[src/rtl/mmio_uart_tx.sv]
// mmio_uart_tx: memory-mapped 8N1 UART transmitter.
// The core pushes bytes through TXDATA into a small FIFO. An FSM drains the
// FIFO and serialises each byte at a baud divisor latched per frame, so a
// BAUDDIV write never disturbs the frame already on the wire.
module mmio_uart_tx #(
  parameter int          FIFO_DEPTH  = 8,
  parameter logic [15:0] DEFAULT_DIV = 16'd104
) (
  input  logic        clk,
  input  logic        reset_n,
  input  logic        sel,
  input  logic        mem_write,
  input  logic [3:0]  mem_addr,
  input  logic [31:0] mem_wdata,
  output logic [31:0] mem_rdata,
  output logic        tx,
  output logic        irq_empty
);

  localparam int AW = $clog2(FIFO_DEPTH);

  localparam logic [1:0] REG_TXDATA  = 2'd0;
  localparam logic [1:0] REG_STATUS  = 2'd1;
  localparam logic [1:0] REG_BAUDDIV = 2'd2;

  typedef enum logic [1:0] {
    S_IDLE  = 2'd0,
    S_START = 2'd1,
    S_DATA  = 2'd2,
    S_STOP  = 2'd3
  } state_e;

  // ---------------------------------------------------------------------
  // Bus decode
  // ---------------------------------------------------------------------
  logic wr_en, wr_txdata, wr_status, wr_bauddiv;

  assign wr_en      = sel & mem_write;
  assign wr_txdata  = wr_en & (mem_addr[3:2] == REG_TXDATA);
  assign wr_status  = wr_en & (mem_addr[3:2] == REG_STATUS);
  assign wr_bauddiv = wr_en & (mem_addr[3:2] == REG_BAUDDIV);

  // Byte-lane bits and the upper data bits are not decoded by this block.
  logic unused_bits;
  assign unused_bits = ^{mem_addr[1:0], mem_wdata[31:16]};

  // ---------------------------------------------------------------------
  // FIFO: pointers carry one extra wrap bit to tell full from empty
  // ---------------------------------------------------------------------
  logic [7:0]  fifo_mem [FIFO_DEPTH];
  logic [AW:0] wptr_q, wptr_d;
  logic [AW:0] rptr_q, rptr_d;
  logic        empty, full, push, pop;
  logic [7:0]  pop_data;

  assign empty    = (wptr_q == rptr_q);
  assign full     = (wptr_q[AW] != rptr_q[AW]) &&
                    (wptr_q[AW-1:0] == rptr_q[AW-1:0]);
  // Full is the pre-edge value: a push while full is dropped even if the
  // serialiser pops in the same cycle.
  assign push     = wr_txdata & ~full;
  assign pop_data = fifo_mem[rptr_q[AW-1:0]];

  // ---------------------------------------------------------------------
  // Control registers
  // ---------------------------------------------------------------------
  logic        ovf_q, ovf_d;
  logic [15:0] div_q, div_d;

  // ---------------------------------------------------------------------
  // Serialiser state
  // ---------------------------------------------------------------------
  state_e      state_q;
  logic [7:0]  shift_q;
  logic [15:0] bitdiv_q;
  logic [15:0] cnt_q;
  logic [2:0]  bitcnt_q;
  logic        tx_q;
  logic        bit_end;
  logic        busy;

  assign bit_end = (cnt_q == 16'd0);
  assign busy    = (state_q != S_IDLE);

  // A new byte is taken either from idle or at the very end of a stop bit,
  // the latter giving gap-free back-to-back frames.
  assign pop = ~empty & ((state_q == S_IDLE) ||
                         ((state_q == S_STOP) && bit_end));

  // Next-state for FIFO pointers, overflow flag and baud divisor
  always_comb begin
    wptr_d = wptr_q + {{AW{1'b0}}, push};
    rptr_d = rptr_q + {{AW{1'b0}}, pop};

    ovf_d = ovf_q;
    if (wr_txdata && full)
      ovf_d = 1'b1;
    else if (wr_status && mem_wdata[3])
      ovf_d = 1'b0;

    div_d = div_q;
    if (wr_bauddiv)
      div_d = (mem_wdata[15:0] == 16'd0) ? 16'd1 : mem_wdata[15:0];
  end

  // Register the FIFO pointers and control registers
  always_ff @(posedge clk or negedge reset_n) begin
    if (!reset_n) begin
      wptr_q <= '0;
      rptr_q <= '0;
      ovf_q  <= 1'b0;
      div_q  <= DEFAULT_DIV;
    end else begin
      wptr_q <= wptr_d;
      rptr_q <= rptr_d;
      ovf_q  <= ovf_d;
      div_q  <= div_d;
    end
  end

  // FIFO storage; contents are meaningless while the pointers say empty
  always_ff @(posedge clk) begin
    if (push)
      fifo_mem[wptr_q[AW-1:0]] <= mem_wdata[7:0];
  end

  // 8N1 serialiser: every bit lasts bitdiv cycles, counted bitdiv-1 down to 0
  always_ff @(posedge clk or negedge reset_n) begin
    if (!reset_n) begin
      state_q  <= S_IDLE;
      shift_q  <= 8'd0;
      bitdiv_q <= DEFAULT_DIV;
      cnt_q    <= 16'd0;
      bitcnt_q <= 3'd0;
      tx_q     <= 1'b1;
    end else begin
      case (state_q)
        S_IDLE: begin
          tx_q <= 1'b1;
          if (pop) begin
            shift_q  <= pop_data;
            bitdiv_q <= div_q;
            cnt_q    <= div_q - 16'd1;
            bitcnt_q <= 3'd0;
            tx_q     <= 1'b0;
            state_q  <= S_START;
          end
        end

        S_START: begin
          if (bit_end) begin
            cnt_q   <= bitdiv_q - 16'd1;
            tx_q    <= shift_q[0];
            state_q <= S_DATA;
          end else begin
            cnt_q <= cnt_q - 16'd1;
          end
        end

        S_DATA: begin
          if (bit_end) begin
            cnt_q <= bitdiv_q - 16'd1;
            if (bitcnt_q == 3'd7) begin
              tx_q    <= 1'b1;
              state_q <= S_STOP;
            end else begin
              shift_q  <= {1'b0, shift_q[7:1]};
              tx_q     <= shift_q[1];
              bitcnt_q <= bitcnt_q + 3'd1;
            end
          end else begin
            cnt_q <= cnt_q - 16'd1;
          end
        end

        S_STOP: begin
          if (bit_end) begin
            if (pop) begin
              // Next byte already queued: straight into its start bit.
              shift_q  <= pop_data;
              bitdiv_q <= div_q;
              cnt_q    <= div_q - 16'd1;
              bitcnt_q <= 3'd0;
              tx_q     <= 1'b0;
              state_q  <= S_START;
            end else begin
              tx_q    <= 1'b1;
              state_q <= S_IDLE;
            end
          end else begin
            cnt_q <= cnt_q - 16'd1;
          end
        end

        default: begin
          tx_q    <= 1'b1;
          state_q <= S_IDLE;
        end
      endcase
    end
  end

  assign tx        = tx_q;
  assign irq_empty = empty & ~busy;

  // Combinational read mux; STATUS = {overflow, busy, empty, full}
  always_comb begin
    mem_rdata = 32'd0;
    case (mem_addr[3:2])
      REG_STATUS:  mem_rdata = {28'd0, ovf_q, busy, empty, full};
      REG_BAUDDIV: mem_rdata = {16'd0, div_q};
      default:     mem_rdata = 32'd0;
    endcase
  end

endmodule

[config.mk]
export PLATFORM = ihp-sg13g2
export DESIGN_NAME = mmio_uart_tx
export DESIGN_NICKNAME = d
export VERILOG_FILES = /design/src/rtl/mmio_uart_tx.sv
export SDC_FILE = /design/constraint.sdc
export NUM_CORES = 1
export LEC_CHECK = 0
export BUFFER_PORTS_ARGS = -buffer_cell sg13g2_buf_2
export CAP_MARGIN = 20
export CORE_AREA = 18 18 252 255
export DETAILED_ROUTE_END_ITERATION = 16
export DIE_AREA = 0 0 270 273
export HOLD_SLACK_MARGIN = 0.05
export MAX_ROUTING_LAYER = Metal4
export REMOVE_ABC_BUFFERS = 1
export SETUP_SLACK_MARGIN = 0.02
export SLEW_MARGIN = 25
export SYNTH_ARGS = -nofsm -noshare
export SYNTH_HDL_FRONTEND = slang
export SYNTH_SLANG_ARGS = --single-unit
[constraint.sdc]
create_clock -name clk -period 3.78 [get_ports clk]
set_input_delay 0.756 -clock clk [delete_from_list [all_inputs] [get_ports clk]]
set_output_delay 0.756 -clock clk [all_outputs]
set_load 0.1 [all_outputs]
Yosys cells after proc, flatten, opt, wreduce, memory -nomap -nowiden
Memory sizes are Yosys's and may differ from the RTL's.
Cells that the tools add are included.

storage, ports and cells
  output and inout port bits = 34
  bits in latches = 0
  logic and storage cells = 96
  ROM bits = 0
  memories kept = 1
  bits in registers = 71
  memory bits (writable) = 64

memories
  memory    words  width  read ports  clocked after Yosys merged registers in  write ports  line  text
  fifo_mem  8      8      1           0                                        1            50    logic [7:0] fifo_mem [FIFO_DEPTH];

operators by class
  mux-type cells = 36
  div/mod/pow operators = 0
  multiply operators = 0
  equal/unequal tests = 15
  shift-type cells = 0
  add/sub/neg operators = 6
  magnitude comparators = 0
  reductions and logical operators = 18
  bitwise logic cells = 10

operator list
  operator               count
  $mux 16                6
  $pmux 16 s2            2
  $pmux 16 s3            1
  $sub 16x1->16 const B  3
  $logic_not 16->1       2
  $mux 8                 4
  $pmux 8 s3             1
  $mux 3                 4
  $ne 2x2->1 const B     6
  $mux 1                 10
  $mux 2                 5
  $pmux 3 s3             1
  $add 4x1->4            2
  $pmux 2 s4             1
  $and 1x1->1            7
  $eq 2x2->1 const B     3
  $reduce_bool 2->1      3
  $reduce_and 5->1       1
  $eq 2x1->1 const B     2
  $eq 4x4->1             1
  $logic_and 1x1->1      4
  $logic_not 2->1        2
  $pmux 1 s4             1
  $reduce_and 4->1       1
  10 further kinds       12

Longest topological paths before layout
Gate-level depths: netlist of the first run.

  depth in word-level cells = 7
  gate-level depth with buffers = 10

Least setup slack after synthesis of the first run
Ideal clock, no wire load.

  kind = input to output
  start = input port mem_addr[2]
  end = output port mem_rdata[3]
  arrival = 1.667 ns
  data required time = 3.024 ns
  cell stages on the path = 2
  slack = 1.357 ns
  buffers on the path = 0
  path through = nand2b_1 o21ai_1

between the ends
  word-level cells in the longest chain between the ends = 2
  elaborated cells on any way between the ends = 3
  those cells by class = eq/ne (2); mux (1)

RTL lines
  element                                          line  text
  start: declaration                               13    input logic [3:0] mem_addr,
  $eq 2x2->1 / $eq 2x1->1 (equally long branches)  209   case (mem_addr[3:2])
  $pmux 16 s2 (*)                                  209
  end: declaration                                 15    output logic [31:0] mem_rdata,

Mark *: on every way between the ends. The rest lies on a longest branch, timed or not.

Worst setup path after layout of the first run
  start = register state_q[1]
  end = output port irq_empty

between the ends
  word-level cells in the longest chain between the ends = 3

RTL lines
  element                   line  text
  start: declaration        73    state_e state_q;
  start signal: assignment  130   state_q <= S_IDLE;
  start signal: assignment  146   state_q <= S_START;
  start signal: assignment  154   state_q <= S_DATA;
  $reduce_bool 2->1         83    assign busy = (state_q != S_IDLE);
  $not 1->1                 204   assign irq_empty = empty & ~busy;
  $and 1x1->1               204
  end: declaration          17    output logic irq_empty

Every way passes these cells.

==> results of run 1 <==
[through the flow]
stage | std cells | instance area, um^2 | hold WS (ns) | util
finish | 852 | 15540 | 0.2911 | 0.2837
global route | 852 | 15540 | 0.3174 | 0.2837
CTS | 852 | 15540 | 0.2940 | 0.2837
detailed placement | 796 | 14000 | 0.2928 | 0.2555
global placement | 796 | 14000 | 0.2837 | 0.2555
floorplan | 702 | 13250 | 0.2702 | -
[power by group through the flow]
stage	sequential [mW]	clock [mW]	combinational, mW
2_1_floorplan	2.61	0	0.628
4_1_cts	2.67	1.80	0.805
3_3_place_gp	2.67	0	0.785
5_1_grt	2.70	1.87	0.886
6_report	2.66	1.79	0.807
3_5_place_dp	2.68	0	0.797
[per-layer routing]
metal | routed length [um] | track usage
Metal4 | 550 | 0.0009444
Metal2 | 13620 | 0.1161
Metal5 | 0 | -
Metal3 | 11000 | 0.07315
[worst max path at each step]
stage                                start                        to  cells after the start
floorplan              rptr_q[0]$_DFF_PN0_              mem_rdata[1]                      3
global placement               mem_addr[2]              mem_rdata[3]                      4
detailed placement               mem_write  fifo_mem[7][4]$_DFFE_PP_                      8
CTS                 state_q[1]$_DFFE_PN0P_                 irq_empty                      7
global route        state_q[1]$_DFFE_PN0P_                 irq_empty                      7
finish              state_q[1]$_DFFE_PN0P_                 irq_empty                      7
[cells by family after synthesis]
kind of cell	Yosys count	synth area share
simple gates	204	0.1382
flops	135	0.4886
mux	114	0.1767
compound gates	110	0.07948
buf+inv	98	0.06984
xor+xnor	43	0.04611
other cells	2	0.001072
[synthesized netlist by cell type, types with 4 or more instances]
master    count
a21oi_1      38
nand2_1      33
buf_2         8
nor2_1       40
o21ai_1      54
nand2b_1     11
mux2_1       96
or3_1         6
a221oi_1     10
xnor2_1      22
inv_1        14
nor4_1       14
a22oi_1       4
and3_1        4
buf_8         9
dfrbpq_1    135
nand3b_1      5
xor2_1       21
nor3_1       21
nand3_1      15
nand4_1      11
and2_1       15
buf_1        60
or2_1         5
nor2b_1      17
mux4_1       16
[flip-flops by register name, indices dropped and copies added (netlist names)]
register  cells
tx            1
div_q        16
ovf_q         1
fifo_mem     64
rptr_q        4
cnt_q        16
bitcnt_q      3
bitdiv_q     16
shift_q       8
wptr_q        4
state_q       2
[worst min-delay path, cell delays in order (launching register included)]
cell	delay, ns
dfrbpq_1	0.18
nand2_1	0.04
o21ai_1	0.04
[final cells by class]
type	count	share of cell area
flip-flops and latches	135	0.4255
multi-input cells	471	0.3836
clock buffers	49	0.09678
repair buffers	94	0.04845
tie cells	80	0.03736
inverters	16	0.005837
clock inverters	7	0.002452
==> impl_metrics.env, run 1 <==
export IMPL_outcome="finished, violations left"
export IMPL_violations="max-fanout violations"
export IMPL_synth_seq_cells=135
export IMPL_wl_per_cell_um=29.55
export IMPL_synth_top_area_frac=0.4886
export IMPL_hp_class="flop to flop"
export IMPL_slew_headroom=0.7665
export IMPL_via_per_inst=6.326
export IMPL_grt_overflow_total=0
export IMPL_path_buf_inv=5
export IMPL_grt_max_degree=17
export IMPL_drv_cap=0
export IMPL_cts_tree="done"
export IMPL_slowest_delay_ns=0.24
export IMPL_num_vias=5390
export IMPL_track_usage=0.06424
export IMPL_clk_pin_slew_worst_paths_ns=0.03
export IMPL_cp_arrival_ns=1.69
export IMPL_clockPowerShare=0.340
export IMPL_first_pass_iters=4
export IMPL_place_gp_congestion=0.5680
export IMPL_insertedDiodeCount=0
export IMPL_seqPwrFrac=0.507
export IMPL_maxSlewViolCount=0
export IMPL_p_int_mw=4.120
export IMPL_initialDrtViolationCount=243
export IMPL_fillCellCount=3599
export IMPL_max_freq_mhz=408.5
export IMPL_crit_family="buffers and inverters"
export IMPL_multi_input_area_um2=5962
export IMPL_clk_insertion_delay_late_ns=0.37
export IMPL_rrSetupSlack_ns=1.78
export IMPL_rows=62
export IMPL_die_w_um=270
export IMPL_synth_avg_cell_area_um2=19.17
export IMPL_cts_sinks=135
export IMPL_grt_pass1_wl_um=39640
export IMPL_crit_type="flop to primary output"
export IMPL_numPortBuffers=39
export IMPL_pwr_share_comb=0.154
export IMPL_layout_commonest_cell="dfrbpq_1"
export IMPL_power_mw=5.255
export IMPL_htreeDepth=5
export IMPL_period_needed_ns=2.448
export IMPL_core_um2=54780
export IMPL_route_detailed_drc=0
export IMPL_worst_pin_slew_ns=0.5854
export IMPL_cp_slowest_cell="buf_2"
export IMPL_netlist_area_um2=13540
export IMPL_die_y_um=273
export IMPL_drive_gt1_frac=0.1150
export IMPL_setup_slack_ns=1.332
export IMPL_hold_violations=0
export IMPL_io_pins=74
export IMPL_postCtsHoldBufs=0
export IMPL_final_setup_viol_count=0
export IMPL_start_kind="flop"
export IMPL_netSwitchingFraction=0.2155
export IMPL_rsz0062_at_grt="no"
export IMPL_min_to="bitdiv_q[4]$_DFFE_PN0P_"
export IMPL_die_area_um2=73710
export IMPL_place_ws_ns=1.471
export IMPL_hp_start="div_q[4]$_DFFE_PN0P_"
export IMPL_n_tap_cell=0
export IMPL_switchingPower_mw=1.132
export IMPL_syn_to_final_growth_pct=14.83
export IMPL_ctsLongestPathBuffers=3
export IMPL_crit_fanout=8
export IMPL_initial_core_util=0.2471
export IMPL_powerDensity_nw_per_um2=338.1
export IMPL_cpMostUsedCell="buf_1"
export IMPL_fin_crit_sh=0.6475
export IMPL_hold_path_depth=2
export IMPL_final_antenna_net_count=0
export IMPL_ys_seq_area_frac=0.4886
export IMPL_grt_pass1_vias=5750
export IMPL_reg2reg_from="state_q[1]$_DFFE_PN0P_"
export IMPL_synth_cell_types=39
export IMPL_worstPathCellList="buf_1, buf_1, inv_2, buf_1, nand2_2, nor2_1, buf_2"
export IMPL_yosys_area_top_type="dfrbpq_1"
export IMPL_postCtsSetupRepairBufs=0
export IMPL_worstRegToRegCells=9
export IMPL_worstPathRequired_ns=3.02
export IMPL_seqCellArea_um2=6613
export IMPL_p_leak_nw=2547
export IMPL_synth_flop_cell="dfrbpq_1"
export IMPL_wl_um=25180
export IMPL_numCtsBuffers=49
export IMPL_worst_setup_path_end_kind="primary output"
export IMPL_ys_warn_count=1
export IMPL_r2r_end="shift_q[5]$_DFFE_PN0P_"
export IMPL_skew_ns=0.005838
export IMPL_syn_inst=706
export IMPL_clock_root_buffer="buf_8"
export IMPL_setup_tns_ns=0
export IMPL_final_cell_mix="dfrbpq_1 (135), mux2_1 (96), tiehi (64)"
export IMPL_ctsResizeCount=0
export IMPL_yosys_top_cells_area="dfrbpq_1 (49%), mux2_1 (13%), mux4_1 (4.5%)"
export IMPL_final_net_count=887
export IMPL_antenna_found_initial=0
export IMPL_vdd_drop_max_v=0.003792
export IMPL_drv_fanout=1
export IMPL_place_hpwl_um=19230
Power figures use the tool's default switching activity.
==> inputs of run 2 (changes only) <==
- clock period: 3.78 -> 2.15 ns (I/O delays scaled with it)
==> impl_metrics.env, run 2 (synthesis gave the netlist of run 1 again) <==
export IMPL_insertedDiodeCount=0
export IMPL_wl_metal3_um=11050
export IMPL_grt_pass1_wl_um=40180
export IMPL_p_int_mw=7.255
export IMPL_endpoint="mem_rdata[1]"
export IMPL_hp_class="input port to flop"
export IMPL_drv_fanout=1
export IMPL_p_leak_nw=2539
export IMPL_antenna_found_initial=0
export IMPL_r2r_end="shift_q[5]$_DFFE_PN0P_"
export IMPL_core_um2=54780
export IMPL_whs_ns=0.2403
export IMPL_seqPwrFrac=0.506
export IMPL_final_area_um2=15700
export IMPL_slowest_delay_ns=0.27
export IMPL_switchingPower_mw=1.989
export IMPL_worstPathCellList="xnor2_1, nand4_1, buf_1, o21ai_1, buf_8"
export IMPL_htreeDepth=5
export IMPL_place_gp_congestion=0.5658
export IMPL_first_pass_iters=4
export IMPL_numPortBuffers=39
export IMPL_ctsLongestPathBuffers=3
export IMPL_rows=62
export IMPL_grt_max_degree=17
export IMPL_postCtsHoldBufs=0
export IMPL_n_tap_cell=0
export IMPL_initial_core_util=0.2471
export IMPL_clock_root_buffer="buf_8"
export IMPL_syn_to_final_growth_pct=15.99
export IMPL_cts_tree="done"
export IMPL_worst_setup_path_end_kind="primary output"
export IMPL_final_setup_viol_count=0
export IMPL_initialDrtViolationCount=221
export IMPL_layout_commonest_cell="dfrbpq_1"
export IMPL_drive_gt1_frac=0.1233
export IMPL_clk_insertion_delay_late_ns=0.37
export IMPL_period_needed_ns=1.924
export IMPL_outcome="finished, violations left"
export IMPL_place_area_um2=14150
export IMPL_track_usage=0.06539
export IMPL_wl_per_cell_um=29.37
export IMPL_max_freq_mhz=519.6
export IMPL_fin_util=0.2866
export IMPL_slew_headroom=0.8525
export IMPL_largest_reg_flops=64
export IMPL_grt_pass1_vias=5777
export IMPL_maxSlewViolCount=0
export IMPL_place_hpwl_um=19650
export IMPL_worst_pin_slew_ns=0.3698
export IMPL_crit_fanout=7
export IMPL_wl_um=25490
export IMPL_wl_metal4_um=640
export IMPL_hold_violations=0
export IMPL_skew_ns=0.01075
export IMPL_reg2reg_from="rptr_q[0]$_DFF_PN0_"
export IMPL_final_net_count=903
export IMPL_crit_type="flop to primary output"
export IMPL_wl_metal2_um=13800
export IMPL_netSwitchingFraction=0.2151
export IMPL_io_pins=74
export IMPL_rrSetupSlack_ns=0.41
export IMPL_via_per_inst=6.225
export IMPL_die_y_um=273
export IMPL_cts_sinks=135
export IMPL_violations="max-fanout violations"
export IMPL_fin_crit_sh=0.8951
export IMPL_worstPathRequired_ns=1.72
export IMPL_numCtsBuffers=49
export IMPL_fillCellCount=3602
export IMPL_pwr_share_comb=0.156
export IMPL_clockPowerShare=0.338
export IMPL_cp_arrival_ns=1.49
export IMPL_final_antenna_net_count=0
export IMPL_drv_cap=0
export IMPL_die_area_um2=73710
export IMPL_route_detailed_drc=0
export IMPL_crit_start="rptr_q[0]$_DFF_PN0_"
export IMPL_final_cell_mix="dfrbpq_1 (134), mux2_1 (96), tiehi (64)"
export IMPL_cp_slowest_cell="dfrbpq_2"
export IMPL_die_w_um=270
export IMPL_rsz0062_at_grt="no"
export IMPL_num_vias=5403
export IMPL_vdd_drop_max_v=0.007660
export IMPL_clk_pin_slew_worst_paths_ns=0.03
export IMPL_powerDensity_nw_per_um2=588.9
export IMPL_power_mw=9.246
export IMPL_grt_overflow_total=0
export IMPL_worstRegToRegCells=9
export IMPL_start_kind="flop"
run 2: worst min path at each step:
stage	start	cells past startpoint	slack, ns	endpoint
after floorplan	bitcnt_q[2]$_DFFE_PN0P_	2	0.27	bitcnt_q[2]$_DFFE_PN0P_
after global placement	div_q[4]$_DFFE_PN0P_	2	0.28	bitdiv_q[4]$_DFFE_PN0P_
after detailed placement	div_q[4]$_DFFE_PN0P_	2	0.29	bitdiv_q[4]$_DFFE_PN0P_
after CTS	mem_wdata[12]	3	0.20	div_q[12]$_DFFE_PN0P_
after global routing	mem_wdata[12]	3	0.22	div_q[12]$_DFFE_PN0P_
final	mem_wdata[12]	3	0.24	div_q[12]$_DFFE_PN0P_
run 2: power by group through the flow:
stage / combinational (mW) / sequential [mW] / clock, mW
final: 1.44 / 4.68 / 3.12
after global routing: 1.58 / 4.75 / 3.29
after CTS: 1.44 / 4.69 / 3.15
after detailed placement: 1.42 / 4.71 / 0
after global placement: 1.39 / 4.69 / 0
after floorplan: 1.11 / 4.59 / 0
run 2: cell type report:
class | instances | area (um^2) | area share
clock buffer | 49 | 1504 | 0.09581
clock inverter | 7 | 38.10 | 0.002427
inverter | 16 | 90.72 | 0.005778
multi-input combinational | 471 | 5962 | 0.3798
sequential | 135 | 6615 | 0.4214
tie | 80 | 580.6 | 0.03698
timing repair buffer | 110 | 909.0 | 0.05790
run 2: what timing repair did:
action | in CTS | in global routing
setup buffers | 0 | 0
setup endpoints to repair | 1 | 1
pin swaps | 0 | 0
gates resized for setup | 1 | 1
run 2: metal layers:
metal | part of all wire | global-route usage
Metal2 | 0.54 | 0.1196
Metal3 | 0.43 | 0.07412
Metal4 | 0.025 | 0
Metal5 | 0 | -
run 2: per-stage QoR:
| stage | worst slack [ns] | TNS, ns | instances |
|---|---|---|---|
| floorplan | -0.7665 | -2.007 | 702 |
| global placement | 0.3480 | 0 | 812 |
| detailed placement | 0.2654 | 0 | 812 |
| CTS | 0.1174 | 0 | 868 |
| global route | 0.03245 | 0 | 868 |
| finish | 0.2256 | 0 | 868 |
run 2: critical path: cells and delay by family, from the launching register on:
family,cells,cell delay [ns]
buffers and inverters,2,0.35
DFF,1,0.27
AOI/OAI and AO/OA,1,0.19
xor gates and xnor gates,1,0.17
and+or+nand+nor,1,0.14
==> inputs of run 3 (changes only) <==
- CELL_PAD_IN_SITES_DETAIL_PLACEMENT: not set -> 1
- CELL_PAD_IN_SITES_GLOBAL_PLACEMENT: not set -> 1
- PLACE_DENSITY_LB_ADDON: not set -> 0.1
==> impl_metrics.env, run 3 (synthesis gave the netlist of run 1 again) <==
export IMPL_final_antenna_net_count=0
export IMPL_io_pins=74
export IMPL_final_setup_viol_count=0
export IMPL_die_area_um2=73710
export IMPL_cp_arrival_ns=1.57
export IMPL_start_kind="flop"
export IMPL_switchingPower_mw=2.094
export IMPL_wl_metal4_um=213
export IMPL_wl_metal3_um=13530
export IMPL_numCtsBuffers=49
export IMPL_postCtsHoldBufs=0
export IMPL_final_net_count=910
export IMPL_drv_fanout=1
export IMPL_p_int_mw=7.271
export IMPL_layout_commonest_cell="dfrbpq_1"
export IMPL_netSwitchingFraction=0.2235
export IMPL_initialDrtViolationCount=170
export IMPL_power_mw=9.367
export IMPL_vdd_drop_max_v=0.004592
export IMPL_numPortBuffers=39
export IMPL_die_y_um=273
export IMPL_maxSlewViolCount=0
export IMPL_wl_per_cell_um=35.93
export IMPL_worstPathRequired_ns=1.72
export IMPL_track_usage=0.07931
export IMPL_place_area_um2=14200
export IMPL_grt_pass1_wl_um=47080
export IMPL_clk_insertion_delay_late_ns=0.38
export IMPL_worst_pin_slew_ns=0.5718
export IMPL_final_cell_mix="dfrbpq_1 (135), mux2_1 (96), buf_1 (73)"
export IMPL_largest_reg_flops=64
export IMPL_antenna_found_initial=0
export IMPL_clock_root_buffer="buf_8"
export IMPL_violations="max-fanout violations"
export IMPL_cp_slowest_cell="dfrbpq_1"
export IMPL_route_detailed_drc=0
export IMPL_fin_util=0.2876
export IMPL_num_vias=5533
export IMPL_max_freq_mhz=499.4
export IMPL_cts_tree="done"
export IMPL_p_leak_nw=2465
export IMPL_fin_crit_sh=0.9313
export IMPL_drv_cap=0
export IMPL_grt_overflow_total=0
export IMPL_seqPwrFrac=0.499
export IMPL_slew_headroom=0.7720
export IMPL_htreeDepth=5
export IMPL_core_um2=54780
export IMPL_n_tap_cell=0
export IMPL_cts_sinks=135
export IMPL_syn_to_final_growth_pct=16.39
export IMPL_via_per_inst=6.323
export IMPL_period_needed_ns=2.002
export IMPL_die_w_um=270
export IMPL_clk_pin_slew_worst_paths_ns=0.03
export IMPL_initial_core_util=0.2471
export IMPL_outcome="finished, violations left"
export IMPL_drive_gt1_frac=0.1177
export IMPL_skew_ns=0.01729
export IMPL_grt_max_degree=17
export IMPL_hold_violations=0
export IMPL_fillCellCount=3857
export IMPL_wl_um=31440
export IMPL_worstPathCellList="xnor2_1, nand4_1, o21ai_1, buf_2"
export IMPL_place_hpwl_um=24410
export IMPL_powerDensity_nw_per_um2=594.6
export IMPL_hp_class="input port to flop"
export IMPL_rsz0062_at_grt="no"
export IMPL_crit_fanout=8
export IMPL_insertedDiodeCount=0
export IMPL_ctsLongestPathBuffers=3
export IMPL_worst_setup_path_end_kind="primary output"
export IMPL_rows=62
export IMPL_place_gp_congestion=0.5533
export IMPL_pwr_share_comb=0.161
export IMPL_slowest_delay_ns=0.28
export IMPL_wl_metal2_um=17690
export IMPL_final_area_um2=15750
export IMPL_clockPowerShare=0.340
export IMPL_grt_pass1_vias=6175
export IMPL_first_pass_iters=4
export IMPL_crit_type="flop to primary output"
run 3: cell type report:
class,instances,area (um^2),area share
Clock buffer,49,1504,0.09547
Multi-Input combinational cell,471,5962,0.3784
Inverter,16,90.72,0.005758
Tie cell,80,580.6,0.03685
Sequential cell,135,6613,0.4198
Clock inverter,7,38.10,0.002419
Timing Repair Buffer,117,965.3,0.06127
run 3: final timing paths:
check                                startpoint                       to  slack [ns]  cells after the start
min in group asynchronous               reset_n        ovf_q$_DFFE_PN0P_        0.31                      1
hold / removal                    mem_wdata[12]    div_q[12]$_DFFE_PN0P_        0.25                      3
setup / recovery            wptr_q[2]$_DFF_PN0_             mem_rdata[0]        0.15                      4
setup reg to reg             cnt_q[8]$_DFF_PN0_           tx$_DFFE_PN1P_        0.24                      8
hold reg to reg            div_q[4]$_DFFE_PN0P_  bitdiv_q[4]$_DFFE_PN0P_        0.30                      2
max in group asynchronous               reset_n       cnt_q[8]$_DFF_PN0_        1.24                      3
run 3: critical path, delay by kind of cell (launching register included):
| family | cells | cell delay [ns] |
|---|---|---|
| DFF | 1 | 0.28 |
| xor gates and xnor gates | 1 | 0.17 |
| buffers and inverters | 1 | 0.27 |
| and+or+nand+nor | 1 | 0.26 |
| AOI/OAI and AO/OA | 1 | 0.22 |
run 3: layer usage:
metal / global-route usage / part of all wire
Metal2: 0.1459 / 0.56
Metal3: 0.08923 / 0.43
Metal4: 0 / 0.0068
Metal5: - / 0
run 3: stage by stage:
stage / hold WS (ns) / cells / setup WS (ns) / setup TNS [ns]
after detailed placement: 0.2953 / 818 / 0.1882 / 0
final: 0.2458 / 875 / 0.1477 / 0
after floorplan: 0.2702 / 702 / -0.7665 / -2.007
after CTS: 0.2197 / 874 / 0.05257 / 0
after global routing: 0.2172 / 875 / 0.02354 / 0
after global placement: 0.2879 / 818 / 0.2816 / 0
run 3: what timing repair did:
action | CTS | global route
setup endpoints to repair | 0 | 3
gates resized for setup | 0 | 1
setup buffers | 0 | 1
run 3: power by group through the flow:
stage	combinational (mW)	sequential, mW	clock (mW)
after floorplan	1.11	4.59	0
after global placement	1.49	4.69	0
after detailed placement	1.50	4.71	0
after CTS	1.52	4.69	3.23
after global routing	1.66	4.75	3.36
final	1.51	4.68	3.19
